$ cat config.mk
export PLATFORM = asap7
export DESIGN_NAME = m_sequence_checker_15_4_flat
export DESIGN_NICKNAME = d
export VERILOG_FILES = /design/src/rtl/m_sequence_checker_15_4_if.sv /design/src/rtl/m_sequence_checker_15_4.sv /design/src/flat_wrapper.sv
export SDC_FILE = /design/constraint.sdc
export NUM_CORES = 1
export LEC_CHECK = 0
export BUFFER_PORTS_ARGS = -buffer_cell BUFx3_ASAP7_75t_R
export CORE_MARGIN = 1
export CORE_UTILIZATION = 35
export CORNER = WC
export DETAILED_ROUTE_END_ITERATION = 8
export GPL_TIMING_DRIVEN = 0
export SYNTH_ARGS = -nofsm -noshare
export SYNTH_HDL_FRONTEND = slang
export SYNTH_SLANG_ARGS = --single-unit
$ cat constraint.sdc
# times in ps, capacitances in fF
create_clock -name clock -period 1320 [get_ports clock]
set_input_delay 132 -clock clock [delete_from_list [all_inputs] [get_ports clock]]
set_output_delay 132 -clock clock [all_outputs]
set_load 1 [all_outputs]
$ cat src/rtl/m_sequence_checker_15_4_if.sv
// Bundles the received bit stream, its qualifier and the clear input with the
// checker's status outputs.
interface m_sequence_checker_15_4_if #(
  parameter int COUNT_W = 16
);
  logic               in;
  logic               in_valid;
  logic               clear;
  logic               locked;
  logic               bit_error;
  logic [COUNT_W-1:0] error_count;

  modport master (
    output in, in_valid, clear,
    input  locked, bit_error, error_count
  );

  modport slave (
    input  in, in_valid, clear,
    output locked, bit_error, error_count
  );
endinterface

$ cat src/rtl/m_sequence_checker_15_4.sv
// Receive-side checker for the 15-bit m-sequence b[n] = b[n-3] ^ b[n-4].
// Self-synchronises from the received history, then tracks the stream with
// a free-running local LFSR so that each flipped bit yields exactly one error.
// Lock is dropped when one evaluation window collects too many errors.
module m_sequence_checker_15_4 #(
  parameter int LOCK_BITS   = 15,
  parameter int WINDOW      = 15,
  parameter int LOSS_ERRORS = 4,
  parameter int COUNT_W     = 16
) (
  input logic                    clock,
  input logic                    reset,
  m_sequence_checker_15_4_if.slave bus
);

  localparam int RUN_W = $clog2(LOCK_BITS + 1);
  localparam int WIN_W = $clog2(WINDOW + 1);
  localparam int ERR_W = $clog2(LOSS_ERRORS + 1);

  typedef enum logic [1:0] {
    LOAD,
    VERIFY,
    LOCKED
  } state_t;

  state_t           state;
  logic [3:0]       hist;
  logic [3:0]       lfsr;
  logic [1:0]       fill;
  logic [RUN_W-1:0] run;
  logic [WIN_W-1:0] win_idx;
  logic [ERR_W-1:0] win_err;

  logic [3:0]       hist_next;
  logic             hist_pred;
  logic             lfsr_pred;
  logic             miss;
  logic [ERR_W-1:0] win_err_next;
  logic             count_sat;
  logic             count_inc;

  // hist[3] is the oldest bit b[n-4], hist[0] the newest b[n-1]
  assign hist_next    = {hist[2:0], bus.in};
  assign hist_pred    = hist[3] ^ hist[2];
  assign lfsr_pred    = lfsr[3] ^ lfsr[2];
  assign miss         = bus.in != lfsr_pred;
  assign win_err_next = win_err + ERR_W'(miss);
  assign count_sat    = &bus.error_count;
  assign count_inc    = bus.in_valid && (state == LOCKED) && miss;

  // Acquisition/tracking state machine; nothing but bit_error moves on invalid cycles
  always_ff @(posedge clock) begin
    if (reset) begin
      state         <= LOAD;
      hist          <= 4'd0;
      lfsr          <= 4'd0;
      fill          <= 2'd0;
      run           <= '0;
      win_idx       <= '0;
      win_err       <= '0;
      bus.locked    <= 1'b0;
      bus.bit_error <= 1'b0;
    end else begin
      bus.bit_error <= 1'b0;
      if (bus.in_valid) begin
        case (state)
          LOAD: begin
            hist <= hist_next;
            if (fill == 2'd3) begin
              fill <= 2'd0;
              if (hist_next != 4'd0) begin
                state <= VERIFY;
                run   <= '0;
              end
            end else begin
              fill <= fill + 2'd1;
            end
          end
          VERIFY: begin
            hist <= hist_next;
            if ((bus.in != hist_pred) || (hist_next == 4'd0)) begin
              state <= LOAD;
              fill  <= 2'd0;
            end else if (run == RUN_W'(LOCK_BITS - 1)) begin
              state      <= LOCKED;
              bus.locked <= 1'b1;
              lfsr       <= hist_next;
              win_idx    <= '0;
              win_err    <= '0;
            end else begin
              run <= run + RUN_W'(1);
            end
          end
          LOCKED: begin
            lfsr          <= {lfsr[2:0], lfsr_pred};
            bus.bit_error <= miss;
            if (win_err_next == ERR_W'(LOSS_ERRORS)) begin
              state      <= LOAD;
              bus.locked <= 1'b0;
              fill       <= 2'd0;
              hist       <= 4'd0;
              win_idx    <= '0;
              win_err    <= '0;
            end else if (win_idx == WIN_W'(WINDOW - 1)) begin
              win_idx <= '0;
              win_err <= '0;
            end else begin
              win_idx <= win_idx + WIN_W'(1);
              win_err <= win_err_next;
            end
          end
          default: begin
            state      <= LOAD;
            bus.locked <= 1'b0;
            fill       <= 2'd0;
          end
        endcase
      end
    end
  end

  // Saturating error tally; clear overrides a simultaneous increment
  always_ff @(posedge clock) begin
    if (reset || bus.clear) begin
      bus.error_count <= '0;
    end else if (count_inc && !count_sat) begin
      bus.error_count <= bus.error_count + COUNT_W'(1);
    end
  end

endmodule
$ cat src/flat_wrapper.sv
// flat-port wrapper written by rule: the top's interface ports become plain ports
module m_sequence_checker_15_4_flat 
#(
  parameter int LOCK_BITS   = 15,
  parameter int WINDOW      = 15,
  parameter int LOSS_ERRORS = 4,
  parameter int COUNT_W     = 16
)
  (clock, reset, bus_in, bus_in_valid, bus_clear, bus_locked, bus_bit_error, bus_error_count);
  m_sequence_checker_15_4_if #(.COUNT_W(COUNT_W)) bus_i ();
  input logic clock;
  input logic reset;
  input wire logic [$bits(bus_i.in)-1:0] bus_in;
  input wire logic [$bits(bus_i.in_valid)-1:0] bus_in_valid;
  input wire logic [$bits(bus_i.clear)-1:0] bus_clear;
  output wire logic [$bits(bus_i.locked)-1:0] bus_locked;
  output wire logic [$bits(bus_i.bit_error)-1:0] bus_bit_error;
  output wire logic [$bits(bus_i.error_count)-1:0] bus_error_count;
  assign bus_i.in = bus_in;
  assign bus_i.in_valid = bus_in_valid;
  assign bus_i.clear = bus_clear;
  assign bus_locked = bus_i.locked;
  assign bus_bit_error = bus_i.bit_error;
  assign bus_error_count = bus_i.error_count;
  m_sequence_checker_15_4 #(.LOCK_BITS(LOCK_BITS), .WINDOW(WINDOW), .LOSS_ERRORS(LOSS_ERRORS), .COUNT_W(COUNT_W)) u_core (.clock(clock), .reset(reset), .bus(bus_i));
endmodule
# After elaboration in Yosys (flattened, before gate mapping)
# Index checks and enable logic that the tools add are counted.
dict set report totals {
  register_bits 41
  elab_cells 90
}
dict set report op_classes {
  n_addsub 5
  n_eq_ne 16
  n_mux 33
  bitwise_logic 5
  n_reduce_logical 21
}
# operator n
set op_table {}
lappend op_table {{$mux 4} 11}
lappend op_table {{$pmux 4 s2} 4}
lappend op_table {{$add 16x1->16 const B} 1}
lappend op_table {{$reduce_and 16->1} 1}
lappend op_table {{$mux 2} 7}
lappend op_table {{$mux 3} 4}
lappend op_table {{$pmux 2 s3} 2}
lappend op_table {{$reduce_and 5->1} 2}
lappend op_table {{$add 4x1->4 const B} 2}
lappend op_table {{$eq 4x4->1 const B} 2}
lappend op_table {{$ne 2x1->1 const B} 4}
lappend op_table {{$ne 2x2->1 const B} 3}
lappend op_table {{$pmux 3 s2} 1}
lappend op_table {{$reduce_and 3->1} 2}
lappend op_table {{$reduce_and 6->1} 1}
lappend op_table {{$reduce_bool 2->1} 3}
lappend op_table {{$eq 2x2->1 const B} 2}
lappend op_table {{$logic_not 4->1} 1}
lappend op_table {{$reduce_and 4->1} 1}
lappend op_table {{$reduce_bool 4->1} 1}
lappend op_table {{$add 3x1->3} 1}
lappend op_table {{$eq 3x3->1 const B} 1}
lappend op_table {{$logic_and 1x1->1} 3}
lappend op_table {{$mux 1} 3}
lappend op_table {{12 further kinds} 17}

# Logic depth before layout (Yosys ltp)
# Gate-level depths: netlist of the first run.
dict set report depth {
  ltp_word 6
  ltp_mapped 9
}

# Least setup slack after synthesis of the first run
# No wires, ideal clock.
dict set report synth_timing {
  path_type {input to register}
  start {input port bus_in_valid}
  end {register u_core.bus.error_count[11] (netlist name)}
  setup_time_ps 27.6
  arrival_time_ps 452.9
  t_required_ps 1292.4
  setup_slack_ps 839.5
  stages 7
  path_buffers 1
  cell_sequence {BUFx2 -> INVx1 -> OR3x1 -> OR5x2 -> OR3x1 -> XNOR2x1 -> AND2x4}
}
dict set report synth_via {
  elab_chain_len 3
}
# item line
set synth_lines {}
lappend synth_lines {{start, declared} flat_wrapper.sv:14} ;# input wire logic [$bits(bus_i.in_valid)-1:0] bus_in_valid;
lappend synth_lines {{$logic_and 1x1->1 (2 in a row)} m_sequence_checker_15_4.sv:49} ;# assign count_inc = bus.in_valid && (state == LOCKED) && miss;
lappend synth_lines {{$logic_and 1x1->1} m_sequence_checker_15_4.sv:126} ;# end else if (count_inc && !count_sat) begin
# No other way between the ends.
# A chain may end at the register's enable or synchronous reset.

# Worst setup path after layout of the first run
dict set report layout_timing {
  start {register u_core.lfsr[2]}
  end {register u_core.state[1]}
}
dict set report layout_via {
  elab_chain_len 6
}
# item line
set layout_lines {}
lappend layout_lines {{start, declared} m_sequence_checker_15_4.sv:28} ;# logic [3:0] lfsr;
lappend layout_lines {{start signal, assigned} m_sequence_checker_15_4.sv:87} ;# lfsr <= hist_next;
lappend layout_lines {{start signal, assigned} m_sequence_checker_15_4.sv:95} ;# lfsr <= {lfsr[2:0], lfsr_pred};
lappend layout_lines {{$xor 1x1->1} m_sequence_checker_15_4.sv:45} ;# assign lfsr_pred = lfsr[3] ^ lfsr[2];
lappend layout_lines {{$ne 1x1->1} m_sequence_checker_15_4.sv:46} ;# assign miss = bus.in != lfsr_pred;
lappend layout_lines {{$add 3x1->3} m_sequence_checker_15_4.sv:47} ;# assign win_err_next = win_err + ERR_W'(miss);
lappend layout_lines {{$eq 3x3->1} m_sequence_checker_15_4.sv:97} ;# if (win_err_next == ERR_W'(LOSS_ERRORS)) begin
lappend layout_lines {{$ne 2x2->1 (no source line)} --}
lappend layout_lines {{$reduce_and 5->1 (no source line)} --}
lappend layout_lines {{end signal, assigned} m_sequence_checker_15_4.sv:54} ;# state <= LOAD;
lappend layout_lines {{end signal, assigned} m_sequence_checker_15_4.sv:98} ;# state <= LOAD;
lappend layout_lines {{end signal, assigned} m_sequence_checker_15_4.sv:113} ;# state <= LOAD;
lappend layout_lines {{end, declared} m_sequence_checker_15_4.sv:26} ;# state_t state;
# No other way between the ends.

==> results of run 1 <==
## placed cells by master, fill, tap and decap left out, types with 2 or more instances in the layout
master	instances
DFFHQNx1	41
BUFx2	19
NOR3x1	3
AO32x1	3
BUFx10	2
NAND3x1	2
AO21x1	13
OR4x2	5
OR2x2	3
OAI21x1	9
BUFx3	23
AOI211x1	5
OR3x1	12
INVx1	31
AOI21x1	5
NOR2x1	11
OA21x2	7
OR4x1	9
AND4x1	4
AND3x1	16
OA211x2	10
XNOR2x2	10
NAND2x1	15
AND2x2	17
OAI22x1	4
## through the flow
step           instances  util [%]  power [uW]  hold slack [ps]  setup WS [ps]
5_1_grt              360     41.84       60.67            88.60          827.6
4_1_cts              360     41.84       59.35            86.32          842.8
6_report             360     41.84       58.93            86.42          843.6
3_3_place_gp         352     40.52       36.48            84.47          809.6
2_1_floorplan        261         -       35.58            80.99          839.5
3_5_place_dp         352     40.52       36.45            87.07          809.1
## logic make-up (layout without fill, tap and decap cells)
group | count (synthesis) | count (layout)
compound gates | 58 | 58
flops | 41 | 41
xor+xnor | 12 | 12
buf+inv | 49 | 78
simple gates | 101 | 101
## where the power goes
part           internal, uW  switching, uW  total, uW
registers              29.3          0.430       29.8
clock network          14.0           9.74       23.7
logic                  2.07           2.88       5.36
total                  45.3           13.1       58.9
## per-layer routing
layer	track usage (%)	vias to the layer above	part of all wire, %
M7	0	-	0
M6	0	0	0
M5	1.543	0	2.9
M4	1.549	19	5.2
M3	9.341	64	45
M2	12.32	1163	46
M1	-	949	-
## cell type report
cell class              instances  area, um2
fillers                       473      53.42
multi-input cells             171      18.60
flip-flops and latches         41      11.96
well taps                      70      2.041
repair buffers                 21      1.837
inverters                      32      1.443
plain buffers                  17      1.341
clock buffers                   8      1.210
## state kept, by name, indices dropped and copies added, names as in the netlist
| signal | count |
|---|---|
| u_core.hist | 4 |
| u_core.lfsr | 4 |
| u_core.win_idx | 4 |
| u_core.bus.error_count | 16 |
| u_core.bus.locked | 1 |
| u_core.bus.bit_error | 1 |
| u_core.win_err | 3 |
| u_core.state | 2 |
| u_core.run | 4 |
| u_core.fill | 2 |
## worst max path at each step
stage / to / cells past startpoint
after floorplan: u_core.bus.error_count[11]$_SDFFE_PP0P_ / 7
after global routing: u_core.state[1]$_SDFFE_PP0P_ / 8
after CTS: u_core.state[1]$_SDFFE_PP0P_ / 8
after detailed placement: u_core.state[1]$_SDFFE_PP0P_ / 9
final: u_core.state[1]$_SDFFE_PP0P_ / 8
after global placement: u_core.state[1]$_SDFFE_PP0P_ / 9
## critical path, stage by stage, from the launching register on
cell	delay [ps]
DFFHQNx1	102
XOR2x2	67
XNOR2x2	74
AND3x1	44
OR2x2	39
BUFx3	38
NAND3x1	21
OA211x2	44
BUFx2	26
==> results.md, run 1 <==
- CTS sink count: just over 40
- R2R Path End: u_core.state[1]$_SDFFE_PP0P_
- WL M2: 251 um
- DRT Wirelength: around 540 um
- Routed vias: approximately 2,200
- Clock slew at reported path FFs: about 59 ps
- Worst Path Arrival: between 500 and 600 ps
- CTS buffer count: 5
- Hold endpoint: u_core.lfsr[1]$_SDFFE_PP0P_
- Crit path launch type: flop
- Register area share after synthesis: 35.85%
- Largest family of logic cells by synthesized area: simple AND/OR/NAND/NOR gates
- 1st-iter DRT viols: 69
- Post-CTS Setup Bufs: 0
- Synth area leaders: DFFHQNx1 36%, XNOR2x2 4.8%, AND2x2 4.5%
- Number of max-cap violations: 0
- Status: finished clean
- Final #Nets: between 200 and 300
- GRT Overall Usage: 5.056%
- Crit path max fanout: 7
- Peak Freq: between 2 and 2.5 GHz
- Largest net degree at the start of global routing: 14
- Root buf cell: BUFx2
- WS Path Type: flop to flop
- Final Instance Area: just under 40 um2
- Resize count post-CTS: 0
- Measured slew at the worst slew-check pin: approximately 99 ps
- DRC Markers: 0
- First-pass GRT wire length: approximately 930 um
- Routed M4 length: roughly 28 um
- Detail Route Antenna Nets: 0
- M3 WL post-DR: 247 um
- Number of library cell types mapped by synthesis: 34
- Vias in the first global route: ~2,100
- Placed instance area: ~37 um2
- CP Data Required Time: 1383 ps
- TritonCTS clock tree: built
- Hold WC Path Type: flop to flop
- Most frequent cell after synthesis: DFFHQNx1
- Antenna diode count: 0
- Initial Util: a little over a third
- Setup TNS Final: 0 ps
- Grt total ovfl: 0
- Per-cell routed wire length: 1.508 um
- H-tree depth: 2
- Number of vias per cell: 6.097
- Final Wtd Congestion: 0.5427
- Worst hold start: u_core.lfsr[1]$_SDFFE_PP0P_
- Final hold viol count: 0
- Tmin final: between 400 and 500 ps
- Core Region: 91.85 um2
- DR pass1 iterations: 2
- Ports: 23
- Die area: between 100 and 150 um2
- Layout area overhead: 15.26%
- Critical R2R Launch: u_core.lfsr[2]$_SDFFE_PP0P_
- Min-Delay Path Depth: 1
- XOR/XNOR Fraction of Synth Area: under 10%
- RSZ-0062 raised after global routing: no
- Row Count: 35
- FFs w/ async S/R, synth: 0%
- Die Height: between 10 and 15 um
- Post-synth top area share: a little over a third
- LEAKAGE: roughly 0.54 uW
- Setup Viol. Count Final: 0
- Post-synth top area cell: DFFHQNx1
- Hold buffer count at cts: 0
- Yosys warnings: 1
- Period utilisation layout: 36.09%
- Syn Std Cell Area: 33.34 um2
- Critical Path Sink Type: flop
- HPWL reported at the end of detailed placement: between 400 and 500 um
- Reg2reg setup slack: roughly 840 ps
- Syn Nets: about 270
- Die Width: roughly 12 um
- Rel. slew slack: 69.01%
- Primary FF master, synth: DFFHQNx1
- Critical path origin: u_core.lfsr[2]$_SDFFE_PP0P_
- I/O Buffers: 21
- Simple-gate portion of the synthesized area: about 30%
- FF-to-FF path depth: 8
- Clock Skews: 10.68 ps
- Area share of fa/ha/maj cells after synthesis: 0%
- Share of layout cells above drive strength 1: a little over a third
- Syn Area/Cell: 0.1278 um2
- Cells after Synth: ~260
- Power per cell area: ~1500 nW/um2
- Clock buffer depth: 2
- Clock latency on the worst-skew pair: between 80 and 90 ps
- Max-slew violation total from the final report: 0
- Number of synthesized register bits: just over 40
- Peak supply drop: roughly 0.55 mV
- Compound-cell area share of the yosys netlist: between 20% and 30%
- Synth top cells by count: 41 x DFFHQNx1, 31 x INVx1, 17 x AND2x2
No activity file was read; power rests on OpenSTA's default activity.
==> run 2, diff against run 1 <==
clock period = 429 ps   (was 1320 ps; I/O delays follow)
==> run 2 against run 1 <==
The flow now finishes with violations (negative setup slack). Clock skew fell by 2.8 ps. Clock-buffer cell count did not move. Sequential share of layout area fell by 2.7 points. Routed wire length rose by 11%. Critical path type unchanged. Critical endpoint is now u_core.bus.error_count[7]$_SDFFE_PP0P_. Largest cell class unchanged. Highest routed layer unchanged.
==> results.md, run 2 (synthesized netlist as in run 1, its figures left out) <==
- Period utilisation layout: 103.5%
- Routed vias: about 2,500
- Die Height: around 12 um
- Cell Count Post-Placement: roughly 350
- Final Wtd Congestion: around 0.55
- Filler instances: approximately 470
- Setup Viol. Count Final: 7
- Clock Skews: 7.875 ps
- Max layer used: M5
- RSZ-0062 raised after global routing: yes
- Status: finished, violations left
- Per-cell routed wire length: 1.491 um
- CTS buffer count: 5
- Vias in the first global route: around 2,300
- Final #Nets: approximately 340
- Rel. slew slack: between 70% and 80%
- DRT Wirelength: 601 um
- First-pass GRT wire length: about 1000 um
- Hold buffer count at cts: 0
- 1st-iter DRT viols: just over 50
- Most frequent cells in the layout: 56 x BUFx2, 41 x DFFHQNx1, 30 x INVx1
- Ports: 23
- Failing checks: negative setup slack
- Final hold viol count: 0
- Worst Path Arrival: roughly 510 ps
- Critical Path Sink Type: flop
- Die area: between 100 and 150 um2
- I/O Buffers: 21
- Max-slew violation total from the final report: 0
- Die Width: between 10 and 15 um
- Core Region: between 90 and 100 um2
- H-tree depth: 2
- Peak Freq: about 2.3 GHz
- Hold WC Path Type: primary input to flop
- DR pass1 iterations: 3
- Largest net degree at the start of global routing: 13
- LEAKAGE: slightly above 0.6 uW
- Number of max-cap violations: 0
- M3 WL post-DR: roughly 290 um
- Commonest non-fill, non-tap cell in the layout: BUFx2
- CTS sink count: a little over 40
- Fin cells: 403
- Power per cell area: between 3000 and 4000 nW/um2
- Max FFs per register: 16
- Final Instance Area: around 42 um2
- Crit path launch type: flop
- DRC Markers: 0
- Peak supply drop: approximately 1.2 mV
- Detail Route Antenna Nets: 0
- Row Count: 35
- GRT Overall Usage: 5.506%
- TritonCTS clock tree: built
- Clock buffer depth: 2
- Biggest register: u_core.bus.error_count
- Routed M4 length: ~34 um
- Antenna diode count: 0
- Placed instance area: between 30 and 40 um2
- HPWL reported at the end of detailed placement: about 420 um
- Crit path max fanout: 4
- WL M2: 255 um
- Number of vias per cell: ~6.2
- Setup ws final: -15.08 ps
- CP Data Required Time: ~500 ps
- Clock slew at reported path FFs: 60 ps
- Share of layout cells above drive strength 1: between 40% and 50%
- Grt total ovfl: 0
- Tmin final: around 440 ps
- Initial Util: 36.30%
- WS Path Type: flop to flop
- Root buf cell: BUFx2
- Measured slew at the worst slew-check pin: 92.07 ps
- Layout area overhead: 26.15%
- Clock latency on the worst-skew pair: around 81 ps
==> run 2: metrics by stage <==
stage	hold WS, ps	power [uW]	TNS, ps	util [%]	setup slack, ps
after floorplan	71.37	108.8	-46.48	-	-17.75
after global placement	84.10	111.4	-312.3	40.73	-36.58
after detailed placement	84.58	111.4	-331.9	40.73	-37.48
after CTS	7.003	165.9	-63.84	44.48	-17.42
after global routing	5.564	170.9	-255.6	45.79	-28.46
final	8.943	165.7	-49.56	45.79	-15.08
==> run 2: area by class of cell <==
cell class	count	area, um2	area share, %
Clock buffer	8	0.8456	2.010
Timing Repair Buffer	69	5.540	13.17
Inverter	32	1.458	3.466
Tap cell	70	2.041	4.853
Multi-Input combinational cell	171	19.11	45.44
Sequential cell	41	11.96	28.42
Buffer	12	1.108	2.634
==> run 2: power breakdown <==
group	switching, uW	leakage (uW)	internal [uW]
clock network	29.0	0.0141	26.4
registers	1.02	0.104	90.2
logic	10.1	0.498	8.38
==> run 2: final timing paths <==
check                              startpoint  cells after the start  slack [ps]                                      end
setup / recovery  u_core.lfsr[2]$_SDFFE_PP0P_                      6         -15   u_core.bus.error_count[7]$_SDFFE_PP0P_
setup reg to reg  u_core.lfsr[2]$_SDFFE_PP0P_                      6         -15   u_core.bus.error_count[7]$_SDFFE_PP0P_
hold reg to reg   u_core.lfsr[1]$_SDFFE_PP0P_                      1          83              u_core.lfsr[1]$_SDFFE_PP0P_
hold / removal                      bus_clear                      3           9  u_core.bus.error_count[10]$_SDFFE_PP0P_
==> run 2: layer usage <==
metal | GRT usage (%) | up-vias
M5 | 1.664 | 0
M6 | 0 | 0
M4 | 1.608 | 19
M7 | 0 | -
M1 | - | 1034
M3 | 10.82 | 88
M2 | 12.72 | 1340
==> run 2: repair_timing <==
item                       in CTS  in global routing
gates resized for setup         6                  6
setup buffers                  33                 15
pin swaps                      18                 25
setup endpoints to repair      22                 25
gates cloned                    0                  0
==> run 2: critical path, stage by stage, from the launching register on <==
cell      delay [ps]
DFFHQNx1          96
XOR2x2            64
XNOR2x2           65
OR4x2             67
OR4x1             61
XNOR2x2           45
AND2x2            28
==> run 3, diff against run 2 <==
CORE_MARGIN = 0.75   (was 1)
CTS_BUF_LIST = BUFx4_ASAP7_75t_R BUFx8_ASAP7_75t_R   (was unset)
==> run 3 against run 2 <==
The run still ends with negative setup slack unresolved. Critical path depth unchanged. Cell area shrank 1.4%. Die area fell by 8.3%. Clock power up 4.9%. Non-clock buffer count is 9 lower. Core utilization is 0.63 points lower. Sequential share of layout area grew 0.40 points. Routed wire length fell by 2.0%. Worst setup slack improved by 7.4 ps. Register-to-register slack better by 7 ps. Fmax is 1.7% higher. Largest cell class unchanged. Largest power group unchanged.
==> results.md, run 3 (synthesized netlist as in run 1, its figures left out) <==
- Status: finished, violations left
- Failing checks: negative setup slack
- Final Wtd Congestion: roughly 0.54
- Root buf cell: BUFx4
- Max FFs per register: 16
- I/O Buffers: 21
- Initial Util: between 30% and 40%
- Setup TNS Final: -14.57 ps
- Share of layout cells above drive strength 1: 43.83%
- Final hold viol count: 0
- Fin cells: between 300 and 400
- Period utilisation layout: 101.8%
- Hold WC Path Type: primary input to flop
- Power per cell area: roughly 4100 nW/um2
- Hold slack: ~14 ps
- Antenna diode count: 0
- Crit path launch type: flop
- Commonest non-fill, non-tap cell in the layout: DFFHQNx1
- Tmin final: about 440 ps
- Biggest register: u_core.bus.error_count
- Largest net degree at the start of global routing: 13
- Most frequent cells in the layout: 41 x DFFHQNx1, 40 x BUFx2, 30 x INVx1
- Worst Path Arrival: between 400 and 500 ps
- DR pass1 iterations: 2
- Number of vias per cell: 6.127
- CTS buffer count: 5
- Die area: 126.8 um2
- Die Height: ~11 um
- Routed vias: 2,414
- Peak supply drop: approximately 1.3 mV
- Hold buffer count at cts: 0
- Peak Freq: 2.290 GHz
- Setup Viol. Count Final: 4
- Final #Nets: ~330
- Cell Count Post-Placement: 352
- Clock Skews: slightly below 6 ps
- LEAKAGE: roughly 0.61 uW
- Clock slew at reported path FFs: about 37 ps
- Measured slew at the worst slew-check pin: 90.11 ps
- Crit path max fanout: 4
- WS Path Type: flop to flop
- Critical Path Sink Type: flop
- Clock buffer depth: 2
- Ports: 23
- Layout area overhead: 24.40%
- Die Width: between 10 and 15 um
- TritonCTS clock tree: built
- Row Count: 35
- Final Instance Area: just over 40 um2
- Detail Route Antenna Nets: 0
- DRC Markers: 0
- First-pass GRT wire length: 986 um
- CP Data Required Time: slightly below 500 ps
- GRT Overall Usage: under 10%
- H-tree depth: 2
- Rel. slew slack: between 70% and 80%
- Max-slew violation total from the final report: 0
- Vias in the first global route: around 2,300
- DRT Wirelength: approximately 590 um
- Clock latency on the worst-skew pair: a little over 80 ps
- Core Region: 91.85 um2
- Setup ws final: -7.703 ps
- Per-cell routed wire length: between 1 and 1.5 um
- RSZ-0062 raised after global routing: yes
- Number of max-cap violations: 0
- HPWL reported at the end of detailed placement: just over 400 um
- CTS sink count: between 40 and 50
- 1st-iter DRT viols: between 50 and 60
- Placed instance area: about 37 um2
- Grt total ovfl: 0
## run 3: worst paths after layout
kind	start	endpoint	slack [ps]	depth (start not counted)
setup reg to reg	u_core.lfsr[3]$_SDFFE_PP0P_	u_core.bus.error_count[7]$_SDFFE_PP0P_	-8	6
setup / recovery	u_core.lfsr[3]$_SDFFE_PP0P_	u_core.bus.error_count[7]$_SDFFE_PP0P_	-8	6
hold / removal	bus_clear	u_core.bus.error_count[10]$_SDFFE_PP0P_	14	3
hold reg to reg	u_core.lfsr[1]$_SDFFE_PP0P_	u_core.lfsr[1]$_SDFFE_PP0P_	84	1
## run 3: worst max-delay path, cell delays in order (launching register included)
cell,delay [ps]
DFFHQNx1,89
XOR2x2,65
XNOR2x2,65
OR4x2,71
OR4x1,55
XNOR2x2,45
AND2x2,28
## run 3: routing by layer
layer | GRT usage (%) | up-vias | routed length, um
M7 | 0 | - | 0
M2 | 13.80 | 1302 | 254
M5 | 2.081 | 0 | 17
M1 | - | 1017 | -
M4 | 1.680 | 21 | 30
M6 | 0 | 0 | 0
M3 | 11.70 | 74 | 287
## run 3: cell type report
class                   instances  area, um2
fillers                       474      50.37
multi-input cells             171      19.04
flip-flops and latches         41      11.96
repair buffers                 57      4.782
well taps                      70      2.041
inverters                      32      1.458
plain buffers                  15      1.283
clock buffers                   7     0.8602
clock inverters                 1    0.05832
## run 3: power by group
| part | leakage (uW) | total (uW) | switching, uW | internal, uW |
|---|---|---|---|---|
| Combinational | 0.491 | 18.6 | 9.98 | 8.12 |
| Clock | 0.0156 | 58.1 | 28.9 | 29.2 |
| Sequential | 0.104 | 91.5 | 1.01 | 90.4 |
## run 3: stage by stage
stage               total power, uW  util, %  worst slack, ps
global route                  172.6    45.16           -17.19
global placement              111.4    40.73           -36.57
CTS                           169.0    44.33           -10.67
finish                        168.2    45.16           -7.703
floorplan                     108.8        -           -17.75
detailed placement            111.4    40.73           -35.59
## run 3: repair_timing
item,in CTS,in global routing
gates resized for setup,7,6
setup buffers,28,8
setup endpoints to repair,19,23
pin swaps,13,14
